[src/rtl/io_gate_ctrl_if.sv]
// Signal bundle for io_gate_ctrl: upstream CPU bus, bitmap query port, device bus, fault record.
// The slave modport is the gate's view; master is the surrounding system's view.
interface io_gate_ctrl_if;
  logic        s_cyc_i, s_stb_i, s_we_i;
  logic [3:0]  s_sel_i;
  logic [31:0] s_adr_i, s_dat_i;
  logic [5:0]  s_asid_i;
  logic        s_priv_i;
  logic        s_ack_o, s_err_o;
  logic [31:0] s_dat_o;

  logic        bm_cyc_o, bm_stb_o, bm_iocs_o;
  logic [5:0]  bm_asid_o;
  logic [19:0] bm_adr_o;
  logic        bm_gate_i, bm_gate_en_i;

  logic        m_cyc_o, m_stb_o, m_we_o;
  logic [3:0]  m_sel_o;
  logic [31:0] m_adr_o, m_dat_o;
  logic        m_ack_i;
  logic [31:0] m_dat_i;

  logic        fault_o;
  logic [31:0] fault_adr_o;
  logic [5:0]  fault_asid_o;
  logic [1:0]  fault_cause_o;

  modport slave (
    input  s_cyc_i, s_stb_i, s_we_i, s_sel_i, s_adr_i, s_dat_i, s_asid_i, s_priv_i,
    output s_ack_o, s_err_o, s_dat_o,
    output bm_cyc_o, bm_stb_o, bm_iocs_o, bm_asid_o, bm_adr_o,
    input  bm_gate_i, bm_gate_en_i,
    output m_cyc_o, m_stb_o, m_we_o, m_sel_o, m_adr_o, m_dat_o,
    input  m_ack_i, m_dat_i,
    output fault_o, fault_adr_o, fault_asid_o, fault_cause_o
  );

  modport master (
    output s_cyc_i, s_stb_i, s_we_i, s_sel_i, s_adr_i, s_dat_i, s_asid_i, s_priv_i,
    input  s_ack_o, s_err_o, s_dat_o,
    input  bm_cyc_o, bm_stb_o, bm_iocs_o, bm_asid_o, bm_adr_o,
    output bm_gate_i, bm_gate_en_i,
    input  m_cyc_o, m_stb_o, m_we_o, m_sel_o, m_adr_o, m_dat_o,
    output m_ack_i, m_dat_i,
    input  fault_o, fault_adr_o, fault_asid_o, fault_cause_o
  );
endinterface

[src/rtl/io_gate_ctrl.sv]
// Per-ASID I/O permission gate: checks the bitmap, then forwards to the device bus or faults.
// Latency: privileged ack 3 cycles after strobe, unprivileged 6 best case; upstream is held until ack/err.
module io_gate_ctrl #(
  parameter logic [31:0] IO_BASE     = 32'hFFD00000,
  parameter logic [31:0] IO_MASK     = 32'hFFF00000,
  parameter int          CHK_TIMEOUT = 15,
  parameter int          DEV_TIMEOUT = 255
) (
  input logic          clk_i,
  input logic          rst_i,
  io_gate_ctrl_if.slave bus
);
  typedef enum logic [2:0] {IDLE, CHECK, FWD, RESP, ERR, REL} state_t;

  localparam logic [7:0] CHK_LIM = 8'(CHK_TIMEOUT);
  localparam logic [7:0] DEV_LIM = 8'(DEV_TIMEOUT);

  state_t      state, state_nxt;
  logic [7:0]  cnt;
  logic [1:0]  cause_nxt;
  logic        req, io_hit;

  logic [31:0] adr_q, dat_q, rdat_q;
  logic [3:0]  sel_q;
  logic        we_q;
  logic [5:0]  asid_q;

  logic [31:0] fadr_q;
  logic [5:0]  fasid_q;
  logic [1:0]  fcause_q;

  assign req    = bus.s_cyc_i & bus.s_stb_i;
  assign io_hit = (bus.s_adr_i & IO_MASK) == IO_BASE;

  // Upstream abandon outranks any response; a gate reply outranks the check timeout.
  always_comb begin
    state_nxt = state;
    cause_nxt = 2'd0;
    case (state)
      IDLE: begin
        if (req) begin
          if (!io_hit) begin
            state_nxt = ERR;
            cause_nxt = 2'd1;
          end else if (bus.s_priv_i) begin
            state_nxt = FWD;
          end else begin
            state_nxt = CHECK;
          end
        end
      end
      CHECK: begin
        if (!bus.s_cyc_i) begin
          state_nxt = IDLE;
        end else if (bus.bm_gate_en_i) begin
          if (bus.bm_gate_i) begin
            state_nxt = FWD;
          end else begin
            state_nxt = ERR;
            cause_nxt = 2'd1;
          end
        end else if (cnt >= CHK_LIM) begin
          state_nxt = ERR;
          cause_nxt = 2'd2;
        end
      end
      FWD: begin
        if (!bus.s_cyc_i) begin
          state_nxt = IDLE;
        end else if (bus.m_ack_i) begin
          state_nxt = RESP;
        end else if (cnt >= DEV_LIM) begin
          state_nxt = ERR;
          cause_nxt = 2'd3;
        end
      end
      RESP:    state_nxt = REL;
      ERR:     state_nxt = REL;
      REL:     if (!bus.s_stb_i) state_nxt = IDLE;
      default: state_nxt = IDLE;
    endcase
  end

  always_ff @(posedge clk_i) begin
    if (rst_i) begin
      state    <= IDLE;
      cnt      <= 8'd0;
      adr_q    <= 32'd0;
      dat_q    <= 32'd0;
      rdat_q   <= 32'd0;
      sel_q    <= 4'd0;
      we_q     <= 1'b0;
      asid_q   <= 6'd0;
      fadr_q   <= 32'd0;
      fasid_q  <= 6'd0;
      fcause_q <= 2'd0;
    end else begin
      state <= state_nxt;
      if (state_nxt != state) begin
        cnt <= 8'd0;
      end else if (cnt != 8'hFF) begin
        cnt <= cnt + 8'd1;
      end
      if (state == IDLE && req) begin
        adr_q  <= bus.s_adr_i;
        dat_q  <= bus.s_dat_i;
        sel_q  <= bus.s_sel_i;
        we_q   <= bus.s_we_i;
        asid_q <= bus.s_asid_i;
      end
      if (state == FWD && bus.m_ack_i) begin
        rdat_q <= we_q ? 32'd0 : bus.m_dat_i;
      end
      // A misdecode faults straight out of IDLE, before the request registers hold the address.
      if (state_nxt == ERR && state != ERR) begin
        fcause_q <= cause_nxt;
        fadr_q   <= (state == IDLE) ? bus.s_adr_i : adr_q;
        fasid_q  <= (state == IDLE) ? bus.s_asid_i : asid_q;
      end
    end
  end

  assign bus.s_ack_o   = (state == RESP);
  assign bus.s_err_o   = (state == ERR);
  assign bus.s_dat_o   = (state == RESP) ? rdat_q : 32'd0;

  assign bus.bm_cyc_o  = (state == CHECK);
  assign bus.bm_stb_o  = (state == CHECK);
  assign bus.bm_iocs_o = (state == CHECK);
  assign bus.bm_asid_o = asid_q;
  assign bus.bm_adr_o  = adr_q[19:0];

  assign bus.m_cyc_o   = (state == FWD);
  assign bus.m_stb_o   = (state == FWD);
  assign bus.m_we_o    = (state == FWD) & we_q;
  assign bus.m_sel_o   = sel_q;
  assign bus.m_adr_o   = adr_q;
  assign bus.m_dat_o   = dat_q;

  assign bus.fault_o       = (state == ERR);
  assign bus.fault_adr_o   = fadr_q;
  assign bus.fault_asid_o  = fasid_q;
  assign bus.fault_cause_o = fcause_q;
endmodule
[src/flat_wrapper.sv]
// flat-port wrapper written by rule: the top's interface ports become plain ports
module io_gate_ctrl_flat 
#(
  parameter logic [31:0] IO_BASE     = 32'hFFD00000,
  parameter logic [31:0] IO_MASK     = 32'hFFF00000,
  parameter int          CHK_TIMEOUT = 15,
  parameter int          DEV_TIMEOUT = 255
)
  (clk_i, rst_i, bus_s_cyc_i, bus_s_stb_i, bus_s_we_i, bus_s_sel_i, bus_s_adr_i, bus_s_dat_i, bus_s_asid_i, bus_s_priv_i, bus_s_ack_o, bus_s_err_o, bus_s_dat_o, bus_bm_cyc_o, bus_bm_stb_o, bus_bm_iocs_o, bus_bm_asid_o, bus_bm_adr_o, bus_bm_gate_i, bus_bm_gate_en_i, bus_m_cyc_o, bus_m_stb_o, bus_m_we_o, bus_m_sel_o, bus_m_adr_o, bus_m_dat_o, bus_m_ack_i, bus_m_dat_i, bus_fault_o, bus_fault_adr_o, bus_fault_asid_o, bus_fault_cause_o);
  io_gate_ctrl_if bus_i ();
  input logic clk_i;
  input logic rst_i;
  input wire logic [$bits(bus_i.s_cyc_i)-1:0] bus_s_cyc_i;
  input wire logic [$bits(bus_i.s_stb_i)-1:0] bus_s_stb_i;
  input wire logic [$bits(bus_i.s_we_i)-1:0] bus_s_we_i;
  input wire logic [$bits(bus_i.s_sel_i)-1:0] bus_s_sel_i;
  input wire logic [$bits(bus_i.s_adr_i)-1:0] bus_s_adr_i;
  input wire logic [$bits(bus_i.s_dat_i)-1:0] bus_s_dat_i;
  input wire logic [$bits(bus_i.s_asid_i)-1:0] bus_s_asid_i;
  input wire logic [$bits(bus_i.s_priv_i)-1:0] bus_s_priv_i;
  output wire logic [$bits(bus_i.s_ack_o)-1:0] bus_s_ack_o;
  output wire logic [$bits(bus_i.s_err_o)-1:0] bus_s_err_o;
  output wire logic [$bits(bus_i.s_dat_o)-1:0] bus_s_dat_o;
  output wire logic [$bits(bus_i.bm_cyc_o)-1:0] bus_bm_cyc_o;
  output wire logic [$bits(bus_i.bm_stb_o)-1:0] bus_bm_stb_o;
  output wire logic [$bits(bus_i.bm_iocs_o)-1:0] bus_bm_iocs_o;
  output wire logic [$bits(bus_i.bm_asid_o)-1:0] bus_bm_asid_o;
  output wire logic [$bits(bus_i.bm_adr_o)-1:0] bus_bm_adr_o;
  input wire logic [$bits(bus_i.bm_gate_i)-1:0] bus_bm_gate_i;
  input wire logic [$bits(bus_i.bm_gate_en_i)-1:0] bus_bm_gate_en_i;
  output wire logic [$bits(bus_i.m_cyc_o)-1:0] bus_m_cyc_o;
  output wire logic [$bits(bus_i.m_stb_o)-1:0] bus_m_stb_o;
  output wire logic [$bits(bus_i.m_we_o)-1:0] bus_m_we_o;
  output wire logic [$bits(bus_i.m_sel_o)-1:0] bus_m_sel_o;
  output wire logic [$bits(bus_i.m_adr_o)-1:0] bus_m_adr_o;
  output wire logic [$bits(bus_i.m_dat_o)-1:0] bus_m_dat_o;
  input wire logic [$bits(bus_i.m_ack_i)-1:0] bus_m_ack_i;
  input wire logic [$bits(bus_i.m_dat_i)-1:0] bus_m_dat_i;
  output wire logic [$bits(bus_i.fault_o)-1:0] bus_fault_o;
  output wire logic [$bits(bus_i.fault_adr_o)-1:0] bus_fault_adr_o;
  output wire logic [$bits(bus_i.fault_asid_o)-1:0] bus_fault_asid_o;
  output wire logic [$bits(bus_i.fault_cause_o)-1:0] bus_fault_cause_o;
  assign bus_i.s_cyc_i = bus_s_cyc_i;
  assign bus_i.s_stb_i = bus_s_stb_i;
  assign bus_i.s_we_i = bus_s_we_i;
  assign bus_i.s_sel_i = bus_s_sel_i;
  assign bus_i.s_adr_i = bus_s_adr_i;
  assign bus_i.s_dat_i = bus_s_dat_i;
  assign bus_i.s_asid_i = bus_s_asid_i;
  assign bus_i.s_priv_i = bus_s_priv_i;
  assign bus_s_ack_o = bus_i.s_ack_o;
  assign bus_s_err_o = bus_i.s_err_o;
  assign bus_s_dat_o = bus_i.s_dat_o;
  assign bus_bm_cyc_o = bus_i.bm_cyc_o;
  assign bus_bm_stb_o = bus_i.bm_stb_o;
  assign bus_bm_iocs_o = bus_i.bm_iocs_o;
  assign bus_bm_asid_o = bus_i.bm_asid_o;
  assign bus_bm_adr_o = bus_i.bm_adr_o;
  assign bus_i.bm_gate_i = bus_bm_gate_i;
  assign bus_i.bm_gate_en_i = bus_bm_gate_en_i;
  assign bus_m_cyc_o = bus_i.m_cyc_o;
  assign bus_m_stb_o = bus_i.m_stb_o;
  assign bus_m_we_o = bus_i.m_we_o;
  assign bus_m_sel_o = bus_i.m_sel_o;
  assign bus_m_adr_o = bus_i.m_adr_o;
  assign bus_m_dat_o = bus_i.m_dat_o;
  assign bus_i.m_ack_i = bus_m_ack_i;
  assign bus_i.m_dat_i = bus_m_dat_i;
  assign bus_fault_o = bus_i.fault_o;
  assign bus_fault_adr_o = bus_i.fault_adr_o;
  assign bus_fault_asid_o = bus_i.fault_asid_o;
  assign bus_fault_cause_o = bus_i.fault_cause_o;
  io_gate_ctrl #(.IO_BASE(IO_BASE), .IO_MASK(IO_MASK), .CHK_TIMEOUT(CHK_TIMEOUT), .DEV_TIMEOUT(DEV_TIMEOUT)) u_core (.clk_i(clk_i), .rst_i(rst_i), .bus(bus_i));
endmodule
[config.mk]
export PLATFORM = ihp-sg13g2
export DESIGN_NAME = io_gate_ctrl_flat
export DESIGN_NICKNAME = d
export VERILOG_FILES = /design/src/rtl/io_gate_ctrl_if.sv /design/src/rtl/io_gate_ctrl.sv /design/src/flat_wrapper.sv
export SDC_FILE = /design/constraint.sdc
export NUM_CORES = 1
export LEC_CHECK = 0
export BUFFER_PORTS_ARGS = -buffer_cell sg13g2_buf_1
export CAP_MARGIN = 0
export CORE_ASPECT_RATIO = 1.5
export CORE_MARGIN = 18
export CORE_UTILIZATION = 35
export CTS_CLUSTER_SIZE = 8
export DETAILED_ROUTE_END_ITERATION = 8
export GPL_TIMING_DRIVEN = 0
export PLACE_DENSITY_LB_ADDON = 0.25
export SLEW_MARGIN = 20
export SYNTH_ARGS = -nofsm -noshare
export SYNTH_HDL_FRONTEND = slang
export SYNTH_SLANG_ARGS = --single-unit
export TNS_END_PERCENT = 50
[constraint.sdc]
create_clock -name clk_i -period 2 [get_ports clk_i]
set_input_delay 0.3 -clock clk_i [delete_from_list [all_inputs] [get_ports clk_i]]
set_output_delay 0.3 -clock clk_i [all_outputs]
set_load 0.02 [all_outputs]
Yosys cells after proc, flatten, opt, wreduce, memory -nomap -nowiden. Cells that the tools add are included.

$add $sub $neg: 1. Multipliers: 0. Divide/modulo/power cells: 0. Order comparisons: 2. Eq/ne operators: 10. Shifts and indexed selects: 0. Muxes and demuxes: 26. Bitwise gates (word level): 2. Reductions and logical operators: 6.

Operators with widths (count): $mux 32 (3); $mux 3 (10); $mux 2 (8); $pmux 3 s5 (1); $eq 12x12->1 const B (1); $eq 3x3->1 const B (3); $add 8x1->8 const B (1); $ge 8x4->1 const B (1); $ge 8x8->1 const B (1); $ne 8x8->1 const B (1); $eq 3x2->1 const B (2); $mux 6 (1); $pmux 2 s3 (1); $reduce_or 2->1 (2); $eq 3x1->1 const B (1); $logic_and 1x1->1 (3); $logic_not 3->1 (1); $ne 3x3->1 (1); $ne 3x3->1 const B (1); $and 1x1->1 (2); $mux 1 (2).

Bits in registers: 158. Bits in latches: 0. Bits in writable memories: 0. Bits in read-only memories: 0. Output and inout bits: 175. Logic and storage cells: 58. Memories kept: 0.

Logic depth before layout (Yosys ltp). Gate-level depths: netlist of run 1.

Depth after elaboration: 7. Mapped depth: 11. Mapped depth without buffers: 6.

Worst setup path before layout of run 1. No wires, ideal clock.

Path type: input -> register. Start point: input port bus_s_adr_i[30]. End point: register u_core.cnt[5]. Arrival: 1408 ps. Slack: 457 ps. Stages: 7. Path through: nand4_1 -> or4_1 -> a221oi_1 -> a21oi_1 -> or4_1 -> buf_4 -> nor4_2.

Word-level cells in the longest chain between the ends: 6.

RTL lines: start: declaration (RTL line flat_wrapper.sv:17) `input wire logic [$bits(bus_i.s_adr_i)-1:0] bus_s_adr_i;`; $eq 12x12->1 (RTL line io_gate_ctrl.sv:33) `assign io_hit = (bus.s_adr_i & IO_MASK) == IO_BASE;`; $mux 3 (RTL line io_gate_ctrl.sv:42) `if (!io_hit) begin`; $mux 3 (RTL line io_gate_ctrl.sv:41) `if (req) begin`; $pmux 3 s5 (RTL line io_gate_ctrl.sv:39) `case (state)`; $ne 3x3->1 (RTL line io_gate_ctrl.sv:99) `if (state_nxt != state) begin`; $reduce_or 2->1 (no source line); end signal: assignment (RTL line io_gate_ctrl.sv:102) `cnt <= cnt + 8'd1;`; end: declaration (RTL line io_gate_ctrl.sv:19) `logic [7:0] cnt;`.

No other way between the ends. A chain may end at the register's enable or synchronous reset.

Worst setup path in the final report of run 1.
Start point: register u_core.state[2]. End point: register u_core.fadr_q[9] (netlist: u_core.bus.fault_adr_o[9]).

Word-level cells in the longest chain between the ends: 6. Elaborated cells on any way between the ends: 20. Classes of those cells: eq/ne: 7; mux: 10; reduce/logical: 3.

RTL lines: start: declaration (RTL line io_gate_ctrl.sv:18) `state_t state, state_nxt;`; start signal: assignment (RTL line io_gate_ctrl.sv:98) `state <= state_nxt;`; $mux 3, on equally long branches (RTL line io_gate_ctrl.sv:62, io_gate_ctrl.sv:72); $mux 3, on equally long branches (RTL line io_gate_ctrl.sv:55, io_gate_ctrl.sv:70); $mux 3, on equally long branches (RTL line io_gate_ctrl.sv:53, io_gate_ctrl.sv:68); $pmux 3 s5 (RTL line io_gate_ctrl.sv:39); $eq 3x3->1 (RTL line io_gate_ctrl.sv:115) `if (state_nxt == ERR && state != ERR) begin`; $logic_and 1x1->1 (RTL line io_gate_ctrl.sv:115); end signal: assignment (RTL line io_gate_ctrl.sv:117) `fadr_q <= (state == IDLE) ? bus.s_adr_i : adr_q;`; end: declaration (RTL line io_gate_ctrl.sv:28) `logic [31:0] fadr_q;`.

Parallel ways exist; a longest one is shown, timed or not.

==> key figures, run 1 <==
Timing
  • Slew margin rel.: between 80% and 90%
  • Max-fanout violation count: 1
  • Worst Slack Setup Final: 86.9 ps
  • Slew of the pin with the lowest slew margin: 364 ps
  • Final setup skew: 8.78 ps
  • Final Hold Fails: 0
  • Final max-slew violation count: 0
  • Final worst-path cycle share: 95.7%
  • Highest clock rate: between 0.5 and 0.6 GHz
  • Tmin final: 1910 ps
  • Final setup viols: 0

Finish
  • Non-Filler Instances: about 1500
  • Final net count: 1577
  • Finished Core Util: between 40% and 50%
  • Antenna diodes: 0
  • Fraction of layout cells with a size suffix above 1: 6.02%
  • Fill count: 2492
  • Area Overhead vs Synth: 36.7%

Drt
  • Via density: roughly 5.2
  • WL final: 40.0 mm
  • First DRT Iteration DRCs: 295
  • ANT nets after route: 0
  • Drt first pass iters: 4
  • DRC violations left: 0
  • DR WL/cell: between 20 and 30 um
  • DR vias: 7587

Logic synthesis
  • Register area share after synthesis: 53.8%
  • Syn Inst Count: 900
  • Yosys reg bits: between 150 and 200
  • Post-synth top area share: 53.8%
  • Yosys cell types: 31
  • Post-synth top cells: 189 x nand2_1, 163 x a21oi_1, 158 x dfrbpq_1, 84 x buf_1, 49 x nor2b_1
  • Synth warn: 1
  • Synth Flop Type: dfrbpq_1
  • Count leader, synth: nand2_1
  • Leading area contributor after synthesis: dfrbpq_1
  • Netlist Area Pre-Place: 14400 sq um
  • Synth top area cells: dfrbpq_1 54%, a21oi_1 10%, nand2_1 9.5%
  • Syn_area_per_cell: 16.0 sq um

Outcome
  • Status: complete, but fails checks
  • Failing checks: max-fanout violations

Power
  • Pwr dens: 460 nW/um^2
  • Leakage Power: 1390 nW
  • Worst vdd ir: 0.0108 V

Critical path
  • Worst R2R Start: u_core.state[2]
  • CP Class: reg2reg
  • R2R setup slack: 90 ps
  • Crit path required time: 2260 ps
  • CP startpoint kind: flip-flop
  • Arr. time, crit path: 2170 ps
  • CP max FO: 8
  • CP startpoint: u_core.state[2]
  • Worst setup EP type: flip-flop

Run
  • Max-Cap Viols: 0

Floorplan
  • Rows: 65
  • Initial Util: 35.5%
  • N_taps: 0
  • Die Wd: slightly above 200 um
  • I/O pin cnt: 290
  • CORE AREA: approximately 41000 sq um
  • Die Area: 57300 sq um
  • Die H: 284 um

Global route
  • Largest net degree at the start of global routing: 17
  • First-pass GRT wire length: 58.1 mm
  • GRT overflow: 0
  • Initial antenna violation count: 0
  • Vias in the first global route: about 7800
  • Aggregate global-route resource usage: 9.15%

Place
  • Pre-CTS setup slack: -439 ps
  • Placed cells: 1407
  • Port Buffer Count: about 290
  • DP Wirelength: roughly 33 mm
  • Final GP Congestion: between 0.5 and 0.6

CTS
  • H-tree depth: 5
  • TritonCTS Sinks: 158
  • Clock buffer depth: 3
  • CTS clk-pin slew, worst paths: roughly 30 ps
  • CTS Buf Count: 49
  • Skew-Pair Late Insertion Delay: 380 ps
  • Root Driver: buf_8
  • CTS tree: done

Min path
  • HP Class: in2reg
  • Hold_sp: bus_s_dat_i[14]
==> kinds of logic after synthesis <==
group	after synthesis	share of synthesized area, %
xor+xnor	1	0.101
other cells	1	0.0505
flops	158	53.8
compound gates	201	12.9
buf+inv	106	7.17
simple gates	433	26.0
==> layer usage <==
metal,up-vias,routed length [um],GRT usage [%]
Metal4,0,1270,0.159
Metal3,157,17800,14.4
Metal5,-,0,0
Metal1,4047,-,-
Metal2,3383,21000,22.7
==> state kept, by name (all words and copies together), names as in the netlist <==
signal	cells
u_core.cnt	8
u_core.bus.fault_adr_o	32
u_core.bus.m_adr_o	32
u_core.rdat_q	32
u_core.state	3
u_core.bus.bm_asid_o	6
u_core.bus.m_sel_o	4
u_core.bus.m_dat_o	32
u_core.bus.fault_asid_o	6
u_core.bus.fault_cause_o	2
u_core.we_q	1
==> where the power goes <==
part,switching (mW),internal [mW],total (mW)
registers,0.0688,4.52,4.59
clock network,1.08,2.37,3.45
logic,0.607,0.383,0.990
total,1.75,7.28,9.03
==> cell usage in the layout (no fill, tap or decap), types with 2 or more instances in the layout <==
cell type,synthesis,layout
buf_1,84,430
nand2_1,189,189
a21oi_1,163,163
dfrbpq_1,158,158
tiehi,1,158
nor2b_1,49,48
nor2_1,43,43
and2_1,43,43
buf_8,6,39
nand3b_1,32,32
nand2b_1,31,31
o21ai_1,31,31
buf_16,4,20
buf_2,4,11
nor3_1,11,9
nand3_1,8,8
inv_1,6,8
nor2b_2,6,7
nand4_1,6,6
nor4_2,3,4
a221oi_1,4,4
buf_4,2,3
and3_1,3,3
nor4_1,4,3
or4_1,2,2
nor3_2,0,2
a21o_1,2,2
==> worst paths after layout <==
kind / end / cells after the start
setup reg to reg: u_core.bus.fault_adr_o[9] / 12
setup / recovery: u_core.bus.fault_adr_o[9] / 12
hold reg to reg: u_core.rdat_q[18] / 2
hold / removal: u_core.bus.m_dat_o[14] / 3
==> worst max-delay path, cell delays in order, from the launching register on <==
cell	delay (ps)
dfrbpq_1	170
buf_4	70
buf_2	110
nand2b_2	170
nor3_2	150
a221oi_1	130
a221oi_1	250
buf_8	150
buf_2	110
buf_8	90
buf_1	190
a21oi_1	120
nor2b_1	90
==> layout make-up <==
type / instances / area, sq um / area share [%]
Timing Repair Buffer: 356 / 2600 / 13.2
Multi-Input combinational cell: 635 / 5630 / 28.7
Buffer: 98 / 983 / 5.00
Tie cell: 158 / 1150 / 5.83
Sequential cell: 158 / 7740 / 39.4
Inverter: 6 / 32.7 / 0.166
Clock inverter: 2 / 10.9 / 0.0554
Clock buffer: 49 / 1500 / 7.65
==> stage by stage <==
step	power (mW)	hold WS, ps	TNS (ps)	cell area (sq um)
global placement	5.55	281	0	17600
global route	9.34	47.0	-8.74	19700
floorplan	5.21	272	0	15500
CTS	9.09	45.0	0	19600
detailed placement	5.62	284	-11310	18100
finish	9.03	91.2	0	19700
==> repair_timing <==
item / in CTS / in global routing
setup endpoints to repair: 59 / 52
pin swaps: 2 / 3
hold buffers: 0 / 0
gates cloned: 0 / 0
resized for setup: 9 / 3
setup buffers: 1 / 5
No activity file was read; power rests on OpenSTA's default activity.
==> run 2, diff against run 1 <==
Settings changed: REMOVE_ABC_BUFFERS from default to 1.
==> run 2 against run 1 <==
The run still ends with max-fanout violations unresolved. Clock skew fell by 4.1 ps. Worst setup slack improved by 57 ps. Power fell by 1.2%. Via count fell by 3.4%. Clock power barely moved. Critical path depth rose by 2. Largest cell class unchanged.
==> key figures, run 2 (same netlist as run 1, synthesis figures left out) <==
Outcome
  • Status: complete, but fails checks
  • Failing checks: max-fanout violations

Critical path
  • Worst setup EP type: flip-flop
  • Crit path required time: 2240 ps (-20 ps)
  • CP startpoint kind: flip-flop
  • Arr. time, crit path: 2100 ps (-70 ps)
  • CP max FO: 8 (unchanged)
  • CP Class: reg2reg

Min path
  • HP Class: in2reg

Place
  • DP Wirelength: 29.6 mm (-9.7%)
  • Pre-CTS setup slack: -907 ps (-467 ps)
  • Port Buffer Count: 289 (+0.35%)
  • Cell Area, Placed: 17400 sq um (-3.8%)
  • Final GP Congestion: 0.580 (+5.2%)

CTS
  • CTS clk-pin slew, worst paths: 30 ps (about the same)
  • TritonCTS Sinks: 158 (unchanged)
  • H-tree depth: 5 (unchanged)
  • Skew-Pair Late Insertion Delay: 370 ps (about the same)
  • CTS Buf Count: 49 (unchanged)
  • Root Driver: buf_8
  • CTS tree: done
  • Clock buffer depth: 3 (unchanged)

Global route
  • First-pass GRT wire length: 54.8 mm (-5.7%)
  • Aggregate global-route resource usage: 8.49% (-0.66 points)
  • Busiest layer in global routing: Metal2
  • Global Route Metal2 Usage: 20.1% (-2.6 points)
  • GRT overflow: 0 (unchanged)
  • Largest net degree at the start of global routing: 17 (unchanged)
  • Initial antenna violation count: 0 (unchanged)
  • GR Layer Usage Metal4: 0.212% (+0.053 points)
  • Metal3 global-route usage: 14.1% (-0.31 points)
  • Vias in the first global route: 7695 (-0.79%)

Finish
  • Area of the multi-input gates: 5620 sq um (-0.19%)
  • Sequential cell area: 7740 sq um (about the same)
  • Area Overhead vs Synth: 32.4%
  • Final net count: 1521 (-3.6%)
  • Final Cell Area: 19000 sq um (-3.1%)
  • Most frequent cells in the layout: 379 x buf_1, 189 x nand2_1, 163 x a21oi_1
  • Fraction of layout cells with a size suffix above 1: 5.97% (-0.045 points)
  • Most common library cell in the layout ignoring fill and taps: buf_1
  • Finished Core Util: 46.9% (-1.5 points)
  • Fill count: 2471 (-0.84%)
  • Antenna diodes: 0 (unchanged)

Floorplan
  • Die Wd: 202 um (unchanged)
  • Die Area: 57300 sq um (unchanged)
  • Initial Util: 35.5% (unchanged)
  • CORE AREA: 40600 sq um (unchanged)
  • N_taps: 0 (unchanged)
  • I/O pin cnt: 290 (unchanged)
  • Rows: 65 (unchanged)
  • Die H: 284 um (unchanged)

Drt
  • Drt first pass iters: 4 (unchanged)
  • First DRT Iteration DRCs: 353 (+20%)
  • WL final: 36.9 mm (-7.7%)
  • DR vias: 7327 (-3.4%)
  • ANT nets after route: 0 (unchanged)
  • DR WL/cell: 26.2 um (-4.1%)
  • DRC violations left: 0 (unchanged)
  • Via density: 5.21 (+0.42%)

Timing
  • Unrepaired setup endpoints after global routing: false
  • Final max-slew violation count: 0 (unchanged)
  • Tmin final: 1860 ps (-57.2 ps)
  • Slew of the pin with the lowest slew margin: 463 ps (+98.7 ps)
  • Highest clock rate: 0.539 GHz (+3.1%)
  • Sum Neg Setup Slack: 0 ps (unchanged)
  • Final Hold Fails: 0 (unchanged)
  • Final worst-path cycle share: 92.8% (-2.9 points)
  • Worst Slack Setup Final: 144 ps (+57.2 ps)
  • Max-fanout violation count: 1 (unchanged)
  • Final setup viols: 0 (unchanged)
  • Slew margin rel.: 81.5% (-3.9 points)
  • Final setup skew: 4.68 ps (-4.09 ps)

Power
  • Worst vdd ir: 0.0224 V (+110%)
  • Leakage Power: 1430 nW (+2.8%)
  • Power Total: 8.92 mW (-1.2%)
  • Pwr dens: 469 nW/um^2 (+2.0%)

Run
  • Max-Cap Viols: 0 (unchanged)
run 2: where the power goes:
part,total [mW],switching (mW),internal (mW)
registers,4.59,0.0680,4.52
logic,0.884,0.566,0.318
clock network,3.45,1.07,2.37
total,8.92,1.71,7.22
run 2: area by class of cell:
class	count	share of cell area, %
clock buffer	49	7.90
tie	158	6.02
multi-input combinational	635	29.5
sequential	158	40.7
inverter	6	0.172
timing repair buffer	398	15.7
clock inverter	2	0.0572
run 2: repair_timing:
item	in CTS	in global routing
gates resized for setup	19	14
gates cloned	0	0
setup buffers	3	5
endpoints found under the setup margin	56	48
hold endpoints to repair	0	0
pin swaps	3	5
hold buffers	0	0
run 2: critical path: stages (launching register included):
cell and delay (ps):
dfrbpq_1 180, buf_2 120, nor3_2 150, buf_8 110
buf_4 110, buf_4 130, nand4_1 120, o21ai_1 130
a221oi_1 60, buf_2 130, buf_4 110, buf_2 110
buf_2 110, a21oi_1 70, nor2b_1 100
run 2: worst paths after layout:
kind	slack, ps	from	end	cells after the start
setup / recovery	140	u_core.state[0]	u_core.bus.fault_adr_o[17]	14
hold / removal	100	bus_s_dat_i[28]	u_core.bus.m_dat_o[28]	3
setup reg to reg	140	u_core.state[0]	u_core.bus.fault_adr_o[17]	14
hold reg to reg	290	u_core.rdat_q[22]	u_core.rdat_q[22]	2
run 2: per-stage QoR:
step	hold WS [ps]	instances
floorplan	265	957
global placement	283	1246
detailed placement	286	1349
CTS	62.0	1401
global route	64.4	1406
finish	95.3	1406
run 2: metal layers:
| metal | share of wire, % | wire length, um |
|---|---|---|
| Metal2 | 51 | 18800 |
| Metal5 | 0 | 0 |
| Metal3 | 47 | 17400 |
| Metal4 | 1.8 | 663 |
